==> config.mk <==
export PLATFORM = asap7
export DESIGN_NAME = alu_mul_sequencer_flat
export DESIGN_NICKNAME = d
export VERILOG_FILES = /design/src/rtl/alu_mul_sequencer_pkg.sv /design/src/rtl/alu_mul_sequencer_if.sv /design/src/rtl/alu_mul_sequencer.sv /design/src/flat_wrapper.sv
export SDC_FILE = /design/constraint.sdc
export NUM_CORES = 1
export LEC_CHECK = 0
export BUFFER_PORTS_ARGS = -buffer_cell BUFx2_ASAP7_75t_R
export CAP_MARGIN = 20
export CORE_ASPECT_RATIO = 1.1
export CORE_MARGIN = 2
export CORE_UTILIZATION = 30
export CORNER = WC
export CTS_CLUSTER_SIZE = 40
export DETAILED_ROUTE_END_ITERATION = 6
export SLEW_MARGIN = 25
export SYNTH_ARGS = -nofsm -noshare
export SYNTH_HDL_FRONTEND = slang
export SYNTH_SLANG_ARGS = --single-unit
==> constraint.sdc <==
# times in ps, capacitances in fF
create_clock -name clk -period 560 [get_ports clk]
set_clock_uncertainty 10 [all_clocks]
set_input_delay 56 -clock clk [delete_from_list [all_inputs] [get_ports clk]]
set_output_delay 56 -clock clk [all_outputs]
set_load 2 [all_outputs]
==> src/rtl/alu_mul_sequencer_pkg.sv <==
// ---------------------------------------------------------------------------
// alu_mul_sequencer_pkg
// Shared definitions for the multiply sequencer and its neighbours in EXE:
//   - ALU command encodings (as understood by the existing single-cycle ALU)
//   - {N,Z,C,V} flag bit indices
//   - sequencer FSM state encoding
// ---------------------------------------------------------------------------
package alu_mul_sequencer_pkg;

  localparam logic [3:0] ALU_CMD_NOP = 4'b0000;
  localparam logic [3:0] ALU_CMD_MOV = 4'b0001;
  localparam logic [3:0] ALU_CMD_ADD = 4'b0010;
  localparam logic [3:0] ALU_CMD_ADC = 4'b0011;
  localparam logic [3:0] ALU_CMD_SUB = 4'b0100;
  localparam logic [3:0] ALU_CMD_SBC = 4'b0101;
  localparam logic [3:0] ALU_CMD_AND = 4'b0110;
  localparam logic [3:0] ALU_CMD_ORR = 4'b0111;
  localparam logic [3:0] ALU_CMD_EOR = 4'b1000;
  localparam logic [3:0] ALU_CMD_MVN = 4'b1001;

  localparam int FLAG_N = 3;
  localparam int FLAG_Z = 2;
  localparam int FLAG_C = 1;
  localparam int FLAG_V = 0;

  typedef enum logic [1:0] {
    ST_IDLE = 2'd0,
    ST_RUN  = 2'd1,
    ST_DONE = 2'd2
  } seq_state_t;

endpackage

==> src/rtl/alu_mul_sequencer_if.sv <==
// ---------------------------------------------------------------------------
// alu_mul_sequencer_if
// Bundle between the EXE stage / ALU and the multiply sequencer.
//   master : EXE-stage side (drives request, operands, status, ALU result)
//   slave  : sequencer side (drives ALU operands/command, busy/done/result)
// Optional: ALU_MUL_SEQ_MLA_EN adds acc_in and mla (multiply-accumulate).
// ---------------------------------------------------------------------------
interface alu_mul_sequencer_if #(
  parameter int WIDTH = 32
);
  logic             start;
  logic             s_bit;
  logic [WIDTH-1:0] op_a;
  logic [WIDTH-1:0] op_b;
  logic [3:0]       status_in;
  logic [WIDTH-1:0] alu_result;
`ifdef ALU_MUL_SEQ_MLA_EN
  logic [WIDTH-1:0] acc_in;
  logic             mla;
`endif
  logic [WIDTH-1:0] alu_in1;
  logic [WIDTH-1:0] alu_in2;
  logic [3:0]       alu_exe_cmd;
  logic             alu_carry_in;
  logic             busy;
  logic             done;
  logic [WIDTH-1:0] result;
  logic [3:0]       status_out;
  logic             flags_we;

  modport master (
    output start, s_bit, op_a, op_b, status_in, alu_result,
`ifdef ALU_MUL_SEQ_MLA_EN
    output acc_in, mla,
`endif
    input  alu_in1, alu_in2, alu_exe_cmd, alu_carry_in,
    input  busy, done, result, status_out, flags_we
  );

  modport slave (
    input  start, s_bit, op_a, op_b, status_in, alu_result,
`ifdef ALU_MUL_SEQ_MLA_EN
    input  acc_in, mla,
`endif
    output alu_in1, alu_in2, alu_exe_cmd, alu_carry_in,
    output busy, done, result, status_out, flags_we
  );

endinterface

==> src/rtl/alu_mul_sequencer.sv <==
// ---------------------------------------------------------------------------
// alu_mul_sequencer
// Runs MUL (low WIDTH bits of WIDTH x WIDTH product) on the existing ALU by
// shift-add: one ALU ADD per cycle for WIDTH cycles, then a one-cycle DONE.
// Ports:
//   clk, rst : clock (rising edge), asynchronous active-high reset
//   bus      : alu_mul_sequencer_if.slave
//              in : start, s_bit, op_a (Rm), op_b (Rs), status_in, alu_result
//              out: alu_in1, alu_in2, alu_exe_cmd, alu_carry_in, busy, done,
//                   result, status_out, flags_we
// Optional feature macro: ALU_MUL_SEQ_MLA_EN (acc_in/mla -> Rm*Rs+Rn).
// ---------------------------------------------------------------------------
module alu_mul_sequencer
  import alu_mul_sequencer_pkg::*;
#(
  parameter int WIDTH = 32,
  parameter int CNT_W = 5
) (
  input  logic                 clk,
  input  logic                 rst,
  alu_mul_sequencer_if.slave   bus
);

  localparam logic [CNT_W-1:0] LAST_STEP = CNT_W'(WIDTH - 1);

  seq_state_t       state_reg;
  logic [WIDTH-1:0] acc_reg;
  logic [WIDTH-1:0] mcand_reg;
  logic [WIDTH-1:0] mplier_reg;
  logic [CNT_W-1:0] cnt_reg;
  logic             s_bit_reg;
  logic             c_reg;
  logic             v_reg;
  logic             busy_reg;
  logic             done_reg;
  logic [WIDTH-1:0] acc_init;

`ifdef ALU_MUL_SEQ_MLA_EN
  assign acc_init = bus.mla ? bus.acc_in : '0;
`else
  assign acc_init = '0;
`endif

  always_ff @(posedge clk or posedge rst) begin
    if (rst) begin
      state_reg  <= ST_IDLE;
      acc_reg    <= '0;
      mcand_reg  <= '0;
      mplier_reg <= '0;
      cnt_reg    <= '0;
      s_bit_reg  <= 1'b0;
      c_reg      <= 1'b0;
      v_reg      <= 1'b0;
      busy_reg   <= 1'b0;
      done_reg   <= 1'b0;
    end else begin
      case (state_reg)
        ST_IDLE: begin
          done_reg <= 1'b0;
          if (bus.start) begin
            mcand_reg  <= bus.op_a;
            mplier_reg <= bus.op_b;
            s_bit_reg  <= bus.s_bit;
            c_reg      <= bus.status_in[FLAG_C];
            v_reg      <= bus.status_in[FLAG_V];
            acc_reg    <= acc_init;
            cnt_reg    <= '0;
            busy_reg   <= 1'b1;
            state_reg  <= ST_RUN;
          end
        end
        ST_RUN: begin
          // The ALU has added the gated multiplicand into acc this cycle.
          acc_reg    <= bus.alu_result;
          mcand_reg  <= mcand_reg << 1;
          mplier_reg <= mplier_reg >> 1;
          cnt_reg    <= cnt_reg + 1'b1;
          if (cnt_reg == LAST_STEP) begin
            state_reg <= ST_DONE;
            done_reg  <= 1'b1;
          end
        end
        ST_DONE: begin
          // start seen here is deliberately dropped, not queued.
          done_reg  <= 1'b0;
          busy_reg  <= 1'b0;
          state_reg <= ST_IDLE;
        end
        default: begin
          state_reg <= ST_IDLE;
          done_reg  <= 1'b0;
          busy_reg  <= 1'b0;
        end
      endcase
    end
  end

  logic running;
  assign running = (state_reg == ST_RUN);

  // ALU drive depends only on state and internal registers, never on start.
  assign bus.alu_exe_cmd  = running ? ALU_CMD_ADD : ALU_CMD_NOP;
  assign bus.alu_in1      = running ? acc_reg : '0;
  assign bus.alu_in2      = (running && mplier_reg[0]) ? mcand_reg : '0;
  assign bus.alu_carry_in = 1'b0;

  assign bus.busy       = busy_reg;
  assign bus.done       = done_reg;
  assign bus.result     = done_reg ? acc_reg : '0;
  // C and V pass through untouched, as ARM MULS does.
  assign bus.status_out = done_reg ? {acc_reg[WIDTH-1], (acc_reg == '0), c_reg, v_reg} : 4'b0000;
  assign bus.flags_we   = done_reg & s_bit_reg;

endmodule

==> src/flat_wrapper.sv <==
// flat-port wrapper written by rule: the top's interface ports become plain ports
module alu_mul_sequencer_flat import alu_mul_sequencer_pkg::*;
#(
  parameter int WIDTH = 32,
  parameter int CNT_W = 5
)
  (clk, rst, bus_start, bus_s_bit, bus_op_a, bus_op_b, bus_status_in, bus_alu_result, bus_alu_in1, bus_alu_in2, bus_alu_exe_cmd, bus_alu_carry_in, bus_busy, bus_done, bus_result, bus_status_out, bus_flags_we);
  alu_mul_sequencer_if #(.WIDTH(WIDTH)) bus_i ();
  input  logic clk;
  input  logic rst;
  input wire logic [$bits(bus_i.start)-1:0] bus_start;
  input wire logic [$bits(bus_i.s_bit)-1:0] bus_s_bit;
  input wire logic [$bits(bus_i.op_a)-1:0] bus_op_a;
  input wire logic [$bits(bus_i.op_b)-1:0] bus_op_b;
  input wire logic [$bits(bus_i.status_in)-1:0] bus_status_in;
  input wire logic [$bits(bus_i.alu_result)-1:0] bus_alu_result;
  output wire logic [$bits(bus_i.alu_in1)-1:0] bus_alu_in1;
  output wire logic [$bits(bus_i.alu_in2)-1:0] bus_alu_in2;
  output wire logic [$bits(bus_i.alu_exe_cmd)-1:0] bus_alu_exe_cmd;
  output wire logic [$bits(bus_i.alu_carry_in)-1:0] bus_alu_carry_in;
  output wire logic [$bits(bus_i.busy)-1:0] bus_busy;
  output wire logic [$bits(bus_i.done)-1:0] bus_done;
  output wire logic [$bits(bus_i.result)-1:0] bus_result;
  output wire logic [$bits(bus_i.status_out)-1:0] bus_status_out;
  output wire logic [$bits(bus_i.flags_we)-1:0] bus_flags_we;
  assign bus_i.start = bus_start;
  assign bus_i.s_bit = bus_s_bit;
  assign bus_i.op_a = bus_op_a;
  assign bus_i.op_b = bus_op_b;
  assign bus_i.status_in = bus_status_in;
  assign bus_i.alu_result = bus_alu_result;
  assign bus_alu_in1 = bus_i.alu_in1;
  assign bus_alu_in2 = bus_i.alu_in2;
  assign bus_alu_exe_cmd = bus_i.alu_exe_cmd;
  assign bus_alu_carry_in = bus_i.alu_carry_in;
  assign bus_busy = bus_i.busy;
  assign bus_done = bus_i.done;
  assign bus_result = bus_i.result;
  assign bus_status_out = bus_i.status_out;
  assign bus_flags_we = bus_i.flags_we;
  alu_mul_sequencer #(.WIDTH(WIDTH), .CNT_W(CNT_W)) u_core (.clk(clk), .rst(rst), .bus(bus_i));
endmodule
# Word level (Yosys, flattened, before mapping)
# Index checks and enable logic that the tools add are counted.
# word_totals
register_bits	108
inputBits	104
# op_classes
mux	20
add_sub_neg	1
reduce_logical	8
n_bitwise	2
n_eq_ne	4
# ops
op	n
$mux W32	6
$pmux W32 S2	3
$logic_not A32 Y1	1
$pmux W5 S2	1
$reduce_and A2 Y1	4
$mux W2	3
$add A5 B1 Y5 const B	1
$eq A5 B5 Y1 const B	1
$mux W5	1
$mux W4	1
$ne A2 B2 Y1 const B	2
$pmux W2 S2	1
$mux W1	3
$eq A2 B1 Y1 const B	1
$logic_not A2 Y1	1
$pmux W1 S2	1
$reduce_bool A2 Y1	1
$and A1 B1 Y1	1
$logic_and A1 B1 Y1	1
$not A1 Y1	1

# Logic depth before layout (Yosys ltp)
# Gate-level depths: netlist of run 1.
# depth
ltp_word	3
ltp_mapped	7
depth_no_buf	5

# Worst setup path before layout of run 1
# No wires, ideal clock.
# synth_path
kind	reg2out
start	reg u_core.state_reg[1]
end	out bus_alu_in2[10]
stages_incl_launch_ff	7
n_path_buf	3
slack_ps	166.3
arrival_ps	327.7
cell_sequence	DFFASRHQNx1 > INVx3 > BUFx12f > OR3x1 > BUFx3 > BUFx12f > NOR2x2
# synth_via
elab_chain_len	3
# synth_lines
element	line_no	rtl
start: declaration	alu_mul_sequencer.sv:26	seq_state_t state_reg;
start signal: assignment	alu_mul_sequencer.sv:46	state_reg <= ST_IDLE;
start signal: assignment	alu_mul_sequencer.sv:69	state_reg <= ST_RUN;
start signal: assignment	alu_mul_sequencer.sv:79	state_reg <= ST_DONE;
$eq A2 B1 Y1	alu_mul_sequencer.sv:99	assign running = (state_reg == ST_RUN);
$logic_and A1 B1 Y1	alu_mul_sequencer.sv:104	assign bus.alu_in2 = (running && mplier_reg[0]) ? mcand_reg : '0;
$mux W32	alu_mul_sequencer.sv:104	
end: declaration	flat_wrapper.sv:18	output wire logic [$bits(bus_i.alu_in2)-1:0] bus_alu_in2;
# No other way between the ends.

# Worst setup path after layout of run 1
# layout_path
start	reg u_core.state_reg[0]
end	out bus_alu_in1[5]
# layout_via
elab_chain_len	2
# layout_lines
element	line_no	rtl
$eq A2 B1 Y1	alu_mul_sequencer.sv:99	
$mux W32	alu_mul_sequencer.sv:103	assign bus.alu_in1 = running ? acc_reg : '0;
end: declaration	flat_wrapper.sv:17	output wire logic [$bits(bus_i.alu_in1)-1:0] bus_alu_in1;
# No other way between the ends.

==> results of run 1 <==
## routing by layer
layer  vias to the layer above  GRT usage (%)  routed length [um]
M7                           -              0                   0
M6                           0              0                   0
M5                           0           3.09                 217
M4                         169           1.77                 197
M3                         449           13.7                1290
M2                        4194           13.6                 924
M1                        2920              -                   -
## final cells by class
class                           count  share of cell area, %
Sequential cell                   108                   33.2
Multi-Input combinational cell    361                   31.2
Inverter                          106                   3.89
Clock buffer                       11                   1.08
Tap cell                          136                   3.21
Timing Repair Buffer              366                   22.8
Tie cell                          112                   3.97
Clock inverter                      5                  0.662
## where the power goes
| group | total, uW | leakage (uW) | switching (uW) | internal (uW) |
|---|---|---|---|---|
| Combinational | 514 | 0.942 | 243 | 270 |
| Clock | 108 | 0.0342 | 66.9 | 40.6 |
| Sequential | 357 | 0.259 | 79.4 | 277 |
| Total | 978 | 1.24 | 389 | 587 |
## synth_stat cells
| cell type | instances | area share (%) |
|---|---|---|
| AND3x1_ASAP7_75t_R | 34 | 3.2 |
| AND4x1_ASAP7_75t_R | 6 | 0.65 |
| AND5x1_ASAP7_75t_R | 4 | 0.50 |
| AO21x1_ASAP7_75t_R | 8 | 0.74 |
| AO22x1_ASAP7_75t_R | 2 | 0.28 |
| AO32x1_ASAP7_75t_R | 33 | 4.1 |
| AOI21x1_ASAP7_75t_R | 63 | 7.8 |
| BUFx12f_ASAP7_75t_R | 11 | 3.1 |
| BUFx2_ASAP7_75t_R | 74 | 5.7 |
| BUFx3_ASAP7_75t_R | 13 | 1.2 |
| BUFx6f_ASAP7_75t_R | 2 | 0.31 |
| DFFASRHQNx1_ASAP7_75t_R | 108 | 44 |
| INVx1_ASAP7_75t_R | 102 | 4.7 |
| INVx2_ASAP7_75t_R | 1 | 0.062 |
| INVx3_ASAP7_75t_R | 3 | 0.23 |
| NAND2x1_ASAP7_75t_R | 3 | 0.28 |
| NAND2x2_ASAP7_75t_R | 1 | 0.16 |
| NOR2x1_ASAP7_75t_R | 40 | 3.7 |
| NOR2x2_ASAP7_75t_R | 30 | 4.7 |
| OA211x2_ASAP7_75t_R | 62 | 7.7 |
| OA21x2_ASAP7_75t_R | 6 | 0.65 |
| OAI21x1_ASAP7_75t_R | 2 | 0.25 |
| OR2x2_ASAP7_75t_R | 1 | 0.093 |
| OR3x1_ASAP7_75t_R | 63 | 5.9 |
| OR3x2_ASAP7_75t_R | 1 | 0.11 |
| OR4x1_ASAP7_75t_R | 2 | 0.22 |
| TIEHIx1_ASAP7_75t_R | 1 | 0.047 |
| TIELOx1_ASAP7_75t_R | 1 | 0.047 |
## metrics by stage
stage	power, uW	instances	hold slack (ps)	utilization [%]	cell area, um2
6_report	978	1205	6.83	40.0	123
5_1_grt	1020	1205	4.01	40.0	123
4_1_cts	987	1203	5.47	39.9	123
3_3_place_gp	863	1048	72.2	35.7	110
3_5_place_dp	868	1050	73.0	35.9	111
2_1_floorplan	784	787	55.4	-	98.8
## final timing paths
check / to / slack (ps) / depth (start not counted)
worst max-delay path: bus_alu_in1[5] / 22 / 4
worst min-delay path: u_core.state_reg[0]$_DFFE_PP0P_ / 7 / 3
worst max register to register: u_core.mplier_reg[28]$_DFFE_PP0P_ / 78 / 7
worst min register to register: u_core.mplier_reg[12]$_DFFE_PP0P_ / 71 / 1
max in group asynchronous: u_core.acc_reg[21]$_DFFE_PP0P_ / 362 / 4
min in group asynchronous: u_core.mplier_reg[28]$_DFFE_PP0P_ / 10 / 3
## tightest hold or removal path: stages
cell                delay, ps
BUFx2_ASAP7_75t_R          26
AND3x1_ASAP7_75t_R         35
AO21x1_ASAP7_75t_R         31
## cell families (layout without fill, tap and decap cells)
group	Yosys count	count (layout)	share of synthesized area, %
buf+inv	206	488	15.4
simple gates	185	185	19.4
compound gates	176	176	21.5
flops	108	108	43.6
other cells	2	112	0.0931
## what timing repair did
item / CTS / global route
setup buffers: 0 / 0
resized for setup: 1 / 2
hold endpoints to repair: 149 / 0
hold buffers: 137 / 0
setup endpoints to repair: 31 / 33
==> flow_summary_export.csv, run 1 <==
group,metric,value,unit
global_route,largest_net_degree_at_the_start_of_global_routing,66,
place,placement.setup.worst_slack,87.5,ps
global_route,first_global_vias,7361,
global_route,global_route.overflow_total,0,
synthesis,post_synth_instance_area,94.0,um2
place,place.detailed.hpwl,1850,um
sta,report.final.slew_viol_count,0,
drt,dr_total_vias,7732,
synthesis,seq_area_frac_synth,43.6,%
final_layout,area.sequential,40.9,um2
sta,tns,0,ps
cts,clock_sink_count,108,
worst_setup_path,endpoint_required_time_on_the_critical_path,494,ps
worst_setup_path,timing.rr.start,"u_core.state_reg[1]$_DFFE_PP0P_",
final_layout,syn_to_final_growth,31.3,%
cts,ctsHtreeMaxLevel,3,
worst_setup_path,slowest_cell_on_crit_path,"DFFASRHQNx1_ASAP7_75t_R",
sta,timing.max_slew.rel_slack,33.3,%
cts,maximum_clock_insertion_buffer_count,2,
final_layout,final.fill_count,1561,
drt,drt_pass1_iterations,4,
worst_setup_path,worstSetupEndpointType,"output port",
final_layout,layout_common_cells,"347 x BUFx2_ASAP7_75t_R, 108 x DFFASRHQNx1_ASAP7_75t_R, 108 x TIEHIx1_ASAP7_75t_R, 101 x INVx1_ASAP7_75t_R, 63 x AOI21x1_ASAP7_75t_R",
synthesis,post_synth_num_cell_types,28,
global_route,grt_util_all_layers,6.60,%
outcome,run_status,"complete, no violations",
worst_setup_path,worst-endpoint-arrival,472,ps
synthesis,synthCells,677,
power_and_ir_drop,static-leakage-power,1.24,uW
worst_setup_path,worstSetupStartpoint,"u_core.state_reg[0]$_DFFE_PP0P_",
cts,cts_root_buffer,"BUFx4_ASAP7_75t_R",
worst_setup_path,worst_path_fanout_max,64,
sta,final_hold_viol_count,0,
floorplan,die_x,20.9,um
cts,cts_tree,"done",
sta,setup_viol,0,
drt,route.final.wire_length,2630,um
synthesis,synth.ff_latch_count,108,
sta,final_worst_setup_slack,22.2,ps
drt,detail_route.iter0.violations,196,
worst_setup_path,critical_path.n_buffers_inverters,3,
sta,grt_setup_unrepaired,"no",
worst_setup_path,crit_family,"buffers and inverters",
drt,route.detailed.vias_per_inst,6.42,
sta,max_freq,1860,MHz
floorplan,io_pins,212,
drt,antenna_left,0,
final_layout,final_net_count,1168,
worst_setup_path,critical-path-max-stage-delay,121,ps
place,port-buffer-count,205,
hold_path,hold_class,"input pin to register",
synthesis,syn-mean-instance-area,0.139,um2
drt,drt-wirelength-per-cell,2.18,um
floorplan,number_of_core_rows,68,
sta,post-route-period-util,96.0,%
worst_setup_path,crit_path_cell_trace,"INVx2 > BUFx4 > AND3x1 > BUFx2",
final_layout,antennaDiodeCount,0,
worst_setup_path,crit_path_start_kind,"register",
drt,post-route-drc-count,0,
final_layout,layout_commonest_cell,"BUFx2_ASAP7_75t_R",
worst_setup_path,critical_path_class,"register to output port",
cts,worstSkewPairLatency,102,ps
power_and_ir_drop,peakVddDrop,1.84,mV
floorplan,die_outline_area,471,um2
sta,tightest_slew,213,ps
synthesis,yosys_warnings,1,
final_layout,multi_input_gate_area_in_the_final_layout,38.5,um2
place,final_wtd_congestion,0.537,
run,timing.max_cap.violations,0,
power_and_ir_drop,power_density,7930,nW/um2
cts,total_clock_buffers_created_by_cts,9,
sta,finalWorstPathRequiredPeriod,538,ps
hold_path,hold_path.startpoint,"bus_start",
floorplan,core_region_area,308,um2
global_route,first_pass_grt_wire_length,3980,um
cts,clk_transition_reported_paths,50,ps
final_layout,drive_gt1_share,45.8,%
floorplan,starting_utilization_of_the_core_area,30.5,%
floorplan,die_height,22.6,um
Power figures use the tool's default switching activity.
==> run 2: changes to the inputs <==
ABC_CLOCK_PERIOD_IN_PS = 560   (was not set)
CORE_UTILIZATION = 49   (was 30)
PLACE_DENSITY = 0.79   (was not set)
==> run 2 against run 1 <==
Compared with the run above: power shrank 1.9%; critical path type unchanged; clock power fell by 12%; worst hold slack worse by 1.9 ps; first-iteration DRC count is 19% higher; sequential share of layout area grew 0.77 points; largest cell class unchanged.
==> flow_summary_export.csv, run 2 (synthesis gave the netlist of run 1 again) <==
group,metric,value,unit
outcome,run_status,"complete, no violations",
drt,m4RoutedLength,374,um
drt,drt_pass1_iterations,4,
final_layout,layout_common_cells,"348 x BUFx2_ASAP7_75t_R, 108 x DFFASRHQNx1_ASAP7_75t_R, 108 x TIEHIx1_ASAP7_75t_R, 101 x INVx1_ASAP7_75t_R",
cts,cts_tree,"done",
place,placed_cells_incl_taps,1018,
place,port-buffer-count,205,
worst_setup_path,worstSetupEndpointType,"output port",
drt,post-route-drc-count,0,
final_layout,drive_gt1_share,45.4,%
cts,maximum_clock_insertion_buffer_count,2,
floorplan,die_outline_area,319,um2
global_route,largest_net_degree_at_the_start_of_global_routing,58,
floorplan,starting_utilization_of_the_core_area,50.0,%
global_route,first_pass_grt_wire_length,3720,um
worst_setup_path,rrSetupSlack,97,ps
worst_setup_path,critical_path_class,"register to output port",
drt,m3_wirelength,1190,um
worst_setup_path,worst_path_fanout_max,32,
sta,post-route-period-util,95.8,%
drt,antenna_left,0,
final_layout,final.fill_count,941,
floorplan,core_region_area,188,um2
power_and_ir_drop,power_density,7960,nW/um2
worst_setup_path,worst-endpoint-arrival,471,ps
sta,timing.max_slew.rel_slack,32.1,%
final_layout,final_net_count,1161,
final_layout,post_route_utilization,64.2,%
floorplan,number_of_core_rows,53,
sta,finalWorstPathRequiredPeriod,537,ps
place,place.detailed.hpwl,1680,um
global_route,grt_util_all_layers,8.85,%
floorplan,die_x,17.2,um
cts,total_clock_buffers_created_by_cts,9,
sta,setup_viol,0,
floorplan,die_height,18.5,um
final_layout,syn_to_final_growth,28.4,%
global_route,global_route.overflow_total,0,
power_and_ir_drop,static-leakage-power,1.18,uW
sta,max_freq,1860,MHz
place,placement.setup.worst_slack,118,ps
cts,clk_transition_reported_paths,48,ps
final_layout,antennaDiodeCount,0,
sta,grt_setup_unrepaired,"no",
final_layout,multi_input_gate_area_in_the_final_layout,38.5,um2
drt,dr_total_vias,7849,
power_and_ir_drop,peakVddDrop,2.72,mV
floorplan,io_pins,212,
sta,final_hold_viol_count,0,
place,final_wtd_congestion,0.576,
cts,ctsHtreeMaxLevel,3,
sta,tightest_slew,217,ps
worst_setup_path,crit_path_start_kind,"register",
global_route,first_global_vias,7158,
sta,report.final.slew_viol_count,0,
final_layout,area.sequential,40.9,um2
final_layout,postLayoutCellArea,121,um2
drt,route.detailed.vias_per_inst,6.72,
hold_path,hold_class,"input pin to register",
cts,worstSkewPairLatency,98,ps
drt,drt-wirelength-per-cell,2.12,um
drt,detail_route.iter0.violations,233,
worst_setup_path,endpoint_required_time_on_the_critical_path,494,ps
drt,wl_on_m2,772,um
cts,cts_root_buffer,"BUFx4_ASAP7_75t_R",
drt,route.final.wire_length,2480,um
run,timing.max_cap.violations,0,
place,dpl_cell_area,109,um2
sta,final_worst_setup_slack,23.4,ps
cts,clock_sink_count,108,
sta,tns,0,ps
final_layout,layout_commonest_cell,"BUFx2_ASAP7_75t_R",
final_layout,final_cells,1168,
==> run 2: cell count changes in the layout (fill, tap and decap cells not counted), sizes merged <==
cell	before	now
INV	110	111
CKINVDC	1	0
BUF	377	370
==> run 2: final timing paths <==
path,start,endpoint,cells after the start
min in group asynchronous,rst,u_core.mplier_reg[10]$_DFFE_PP0P_,3
max in group asynchronous,rst,u_core.mplier_reg[8]$_DFFE_PP0P_,4
min,bus_op_b[12],u_core.mplier_reg[12]$_DFFE_PP0P_,4
max,u_core.state_reg[1]$_DFFE_PP0P_,bus_alu_in2[0],5
max reg2reg,u_core.state_reg[1]$_DFFE_PP0P_,u_core.mplier_reg[8]$_DFFE_PP0P_,6
min reg2reg,u_core.mplier_reg[7]$_DFFE_PP0P_,u_core.mplier_reg[7]$_DFFE_PP0P_,1
==> run 2: repair_timing <==
action                     CTS  global route
setup buffers                0             2
hold endpoints to repair   150            23
gates resized for setup      0             2
hold buffers               109            23
setup endpoints to repair    0            47
==> run 2: stage by stage <==
step / hold WS (ps) / total power [uW]
final: 4.89 / 960
after global placement: 71.7 / 849
after floorplan: 55.4 / 784
after global routing: -0.698 / 995
after detailed placement: 72.9 / 855
after CTS: 0.0240 / 956
==> run 2: final cells by class <==
class                      instances  share of cell area, %
timing repair buffer             359                   22.2
clock buffer                      11                  0.991
inverter                         106                   3.97
clock inverter                     5                  0.351
tie                              112                   4.06
sequential                       108                   33.9
multi-input combinational        361                   31.9
tap                              106                   2.56
==> run 2: metal layers <==
metal  vias to the layer above  share of wire, %  GRT usage, %
M5                           0               5.6          3.23
M7                           -                 0             0
M6                           0                 0             0
M1                        2906                 -             -
M4                         134                15          4.65
M2                        4125                31          18.1
M3                         684                48          17.5
==> run 2: critical path: stages, from the launching register on <==
cell and delay, ps:
DFFASRHQNx1_ASAP7_75t_R 128, INVx3_ASAP7_75t_R 33, OR3x1_ASAP7_75t_R 31, BUFx8_ASAP7_75t_R 77, NOR2x1_ASAP7_75t_R 35, BUFx2_ASAP7_75t_R 43
==> run 2: power breakdown <==
part | switching, uW | leakage [uW] | internal (uW)
Sequential | 79.5 | 0.259 | 277
Clock | 61.1 | 0.0268 | 33.7
Combinational | 244 | 0.898 | 263
Total | 384 | 1.18 | 574
==> run 3: changes to the inputs <==
REMOVE_ABC_BUFFERS = 1   (was not set)
==> run 3 against run 2 <==
Compared with the run above: core utilization shrank 0.53 points; maximum frequency grew 0.77%; count of clock-buffer cells in the layout grew 2; via count shrank 0.75%; final cell count shrank 1.2%; routed wire length shrank 1.5%; die area is the same; critical path type unchanged; largest power group unchanged.
==> flow_summary_export.csv, run 3 (synthesis gave the netlist of run 1 again) <==
group,metric,value,unit
sta,holdWs,5.58,ps
sta,max_freq,1880,MHz
final_layout,post_route_utilization,63.7,%
drt,dr_total_vias,7790,
sta,grt_setup_unrepaired,"no",
global_route,largest_net_degree_at_the_start_of_global_routing,67,
outcome,run_status,"complete, no violations",
global_route,global_route.overflow_total,0,
worst_setup_path,slowest_cell_on_crit_path,"DFFASRHQNx1_ASAP7_75t_R",
hold_path,hold_class,"input pin to register",
drt,route.final.wire_length,2440,um
hold_path,hold_end,"u_core.acc_reg[0]$_DFFE_PP0P_",
drt,drt_pass1_iterations,4,
floorplan,number_of_core_rows,53,
sta,final_hold_viol_count,0,
drt,detail_route.iter0.violations,296,
drt,antenna_left,0,
place,placement.setup.worst_slack,84.1,ps
final_layout,area.sequential,40.9,um2
worst_setup_path,critical-path-max-stage-delay,130,ps
sta,tns,0,ps
global_route,first_pass_grt_wire_length,3740,um
worst_setup_path,reg2reg_to,"u_core.mcand_reg[8]$_DFFE_PP0P_",
place,dpl_cell_area,109,um2
cts,cts_root_buffer,"BUFx4_ASAP7_75t_R",
worst_setup_path,critical_path.n_buffers_inverters,3,
drt,drt-wirelength-per-cell,2.12,um
hold_path,worstHoldPathCells,3,
floorplan,die_outline_area,319,um2
cts,clock_sink_count,108,
drt,post-route-drc-count,0,
cts,worstSkewPairLatency,98,ps
cts,clk_transition_reported_paths,47,ps
worst_setup_path,endpoint_required_time_on_the_critical_path,494,ps
cts,maximum_clock_insertion_buffer_count,2,
cts,total_clock_buffers_created_by_cts,9,
sta,report.final.slew_viol_count,0,
worst_setup_path,reg2reg_depth,6,
power_and_ir_drop,peakVddDrop,2.88,mV
sta,timing.max_slew.rel_slack,35.5,%
drt,wl_on_m2,886,um
cts,ctsHtreeMaxLevel,3,
place,place.detailed.hpwl,1660,um
final_layout,final_net_count,1148,
floorplan,starting_utilization_of_the_core_area,50.0,%
sta,finalWorstPathRequiredPeriod,533,ps
sta,tightest_slew,206,ps
drt,m3_wirelength,1100,um
place,port-buffer-count,205,
place,final_wtd_congestion,0.560,
worst_setup_path,crit_family,"buffers and inverters",
power_and_ir_drop,static-leakage-power,1.18,uW
final_layout,antennaDiodeCount,0,
floorplan,die_x,17.2,um
hold_path,hold_path.startpoint,"bus_alu_result[0]",
final_layout,final.fill_count,898,
worst_setup_path,crit_path_start_kind,"register",
global_route,grt_util_all_layers,8.87,%
final_layout,multi_input_gate_area_in_the_final_layout,38.5,um2
worst_setup_path,crit_path_cell_trace,"INVx3 > OR3x1 > BUFx3 > NOR2x2 > BUFx2",
final_layout,layout_commonest_cell,"BUFx2_ASAP7_75t_R",
floorplan,die_height,18.5,um
worst_setup_path,rrSetupSlack,91,ps
worst_setup_path,worstSetupEndpointType,"output port",
sta,final_worst_setup_slack,27.5,ps
final_layout,syn_to_final_growth,27.3,%
floorplan,core_region_area,188,um2
worst_setup_path,timing.rr.start,"u_core.state_reg[0]$_DFFE_PP0P_",
sta,setup_viol,0,
drt,m4RoutedLength,378,um
sta,post-route-period-util,95.1,%
cts,cts_tree,"done",
power_and_ir_drop,power_density,7960,nW/um2
worst_setup_path,worst-endpoint-arrival,467,ps
worst_setup_path,critical_path_class,"register to output port",
final_layout,layout_common_cells,"336 x BUFx2_ASAP7_75t_R, 108 x DFFASRHQNx1_ASAP7_75t_R, 108 x TIEHIx1_ASAP7_75t_R, 101 x INVx1_ASAP7_75t_R",
final_layout,postLayoutCellArea,120,um2
worst_setup_path,worst_path_fanout_max,15,
final_layout,drive_gt1_share,44.7,%
drt,route.detailed.vias_per_inst,6.75,
run,timing.max_cap.violations,0,
floorplan,io_pins,212,
global_route,first_global_vias,6775,
==> run 3: cell type report <==
| cell class | instances | share of cell area, % |
|---|---|---|
| clock inverters | 2 | 0.122 |
| repair buffers | 346 | 21.8 |
| well taps | 106 | 2.58 |
| inverters | 106 | 4.02 |
| multi-input cells | 361 | 32.2 |
| tie cells | 112 | 4.10 |
| clock buffers | 13 | 1.01 |
| flip-flops and latches | 108 | 34.2 |
==> run 3: report_power, final <==
| group | total [uW] | switching, uW | internal (uW) | leakage [uW] |
|---|---|---|---|---|
| registers | 357 | 79.3 | 277 | 0.259 |
| clock network | 85.1 | 55.7 | 29.4 | 0.0207 |
| logic | 510 | 245 | 264 | 0.896 |
| total | 952 | 380 | 571 | 1.18 |
==> run 3: how the worst max path moves through the flow <==
stage                                               start                          endpoint  depth (start not counted)
after CTS                 u_core.state_reg[0]$_DFFE_PP0P_                bus_alu_exe_cmd[1]                          5
after global placement    u_core.state_reg[0]$_DFFE_PP0P_                bus_alu_exe_cmd[1]                          5
after global routing      u_core.state_reg[1]$_DFFE_PP0P_                   bus_alu_in2[16]                          5
final                     u_core.state_reg[1]$_DFFE_PP0P_                   bus_alu_in2[16]                          5
after floorplan           u_core.state_reg[1]$_DFFE_PP0P_     u_core.acc_reg[0]$_DFFE_PP0P_                          3
after detailed placement  u_core.state_reg[0]$_DFFE_PP0P_  u_core.mplier_reg[7]$_DFFE_PP0P_                          6
==> run 3: stage by stage <==
step           power, uW  instances
2_1_floorplan        759        687
3_3_place_gp         848       1014
3_5_place_dp         854       1014
4_1_cts              945       1131
5_1_grt              989       1154
6_report             952       1154
==> run 3: worst min-delay path: cells and delay by family <==
kind	cells	cell delay (ps)
compound gates	1	37
buf+inv	2	50
==> run 3: repair_timing <==
item / 4_1_cts / 5_1_grt
pin swaps: 0 / 0
setup buffers: 0 / 1
hold buffers: 102 / 20
endpoints found under the hold margin: 140 / 20
endpoints found under the setup margin: 2 / 26
resized for setup: 3 / 1
==> run 3: routing by layer <==
| layer | GRT usage [%] | up-vias |
|---|---|---|
| M1 | - | 2879 |
| M2 | 21.4 | 4164 |
| M3 | 15.9 | 665 |
| M4 | 4.08 | 80 |
| M5 | 2.35 | 2 |
| M6 | 0 | 0 |
| M7 | 0 | - |
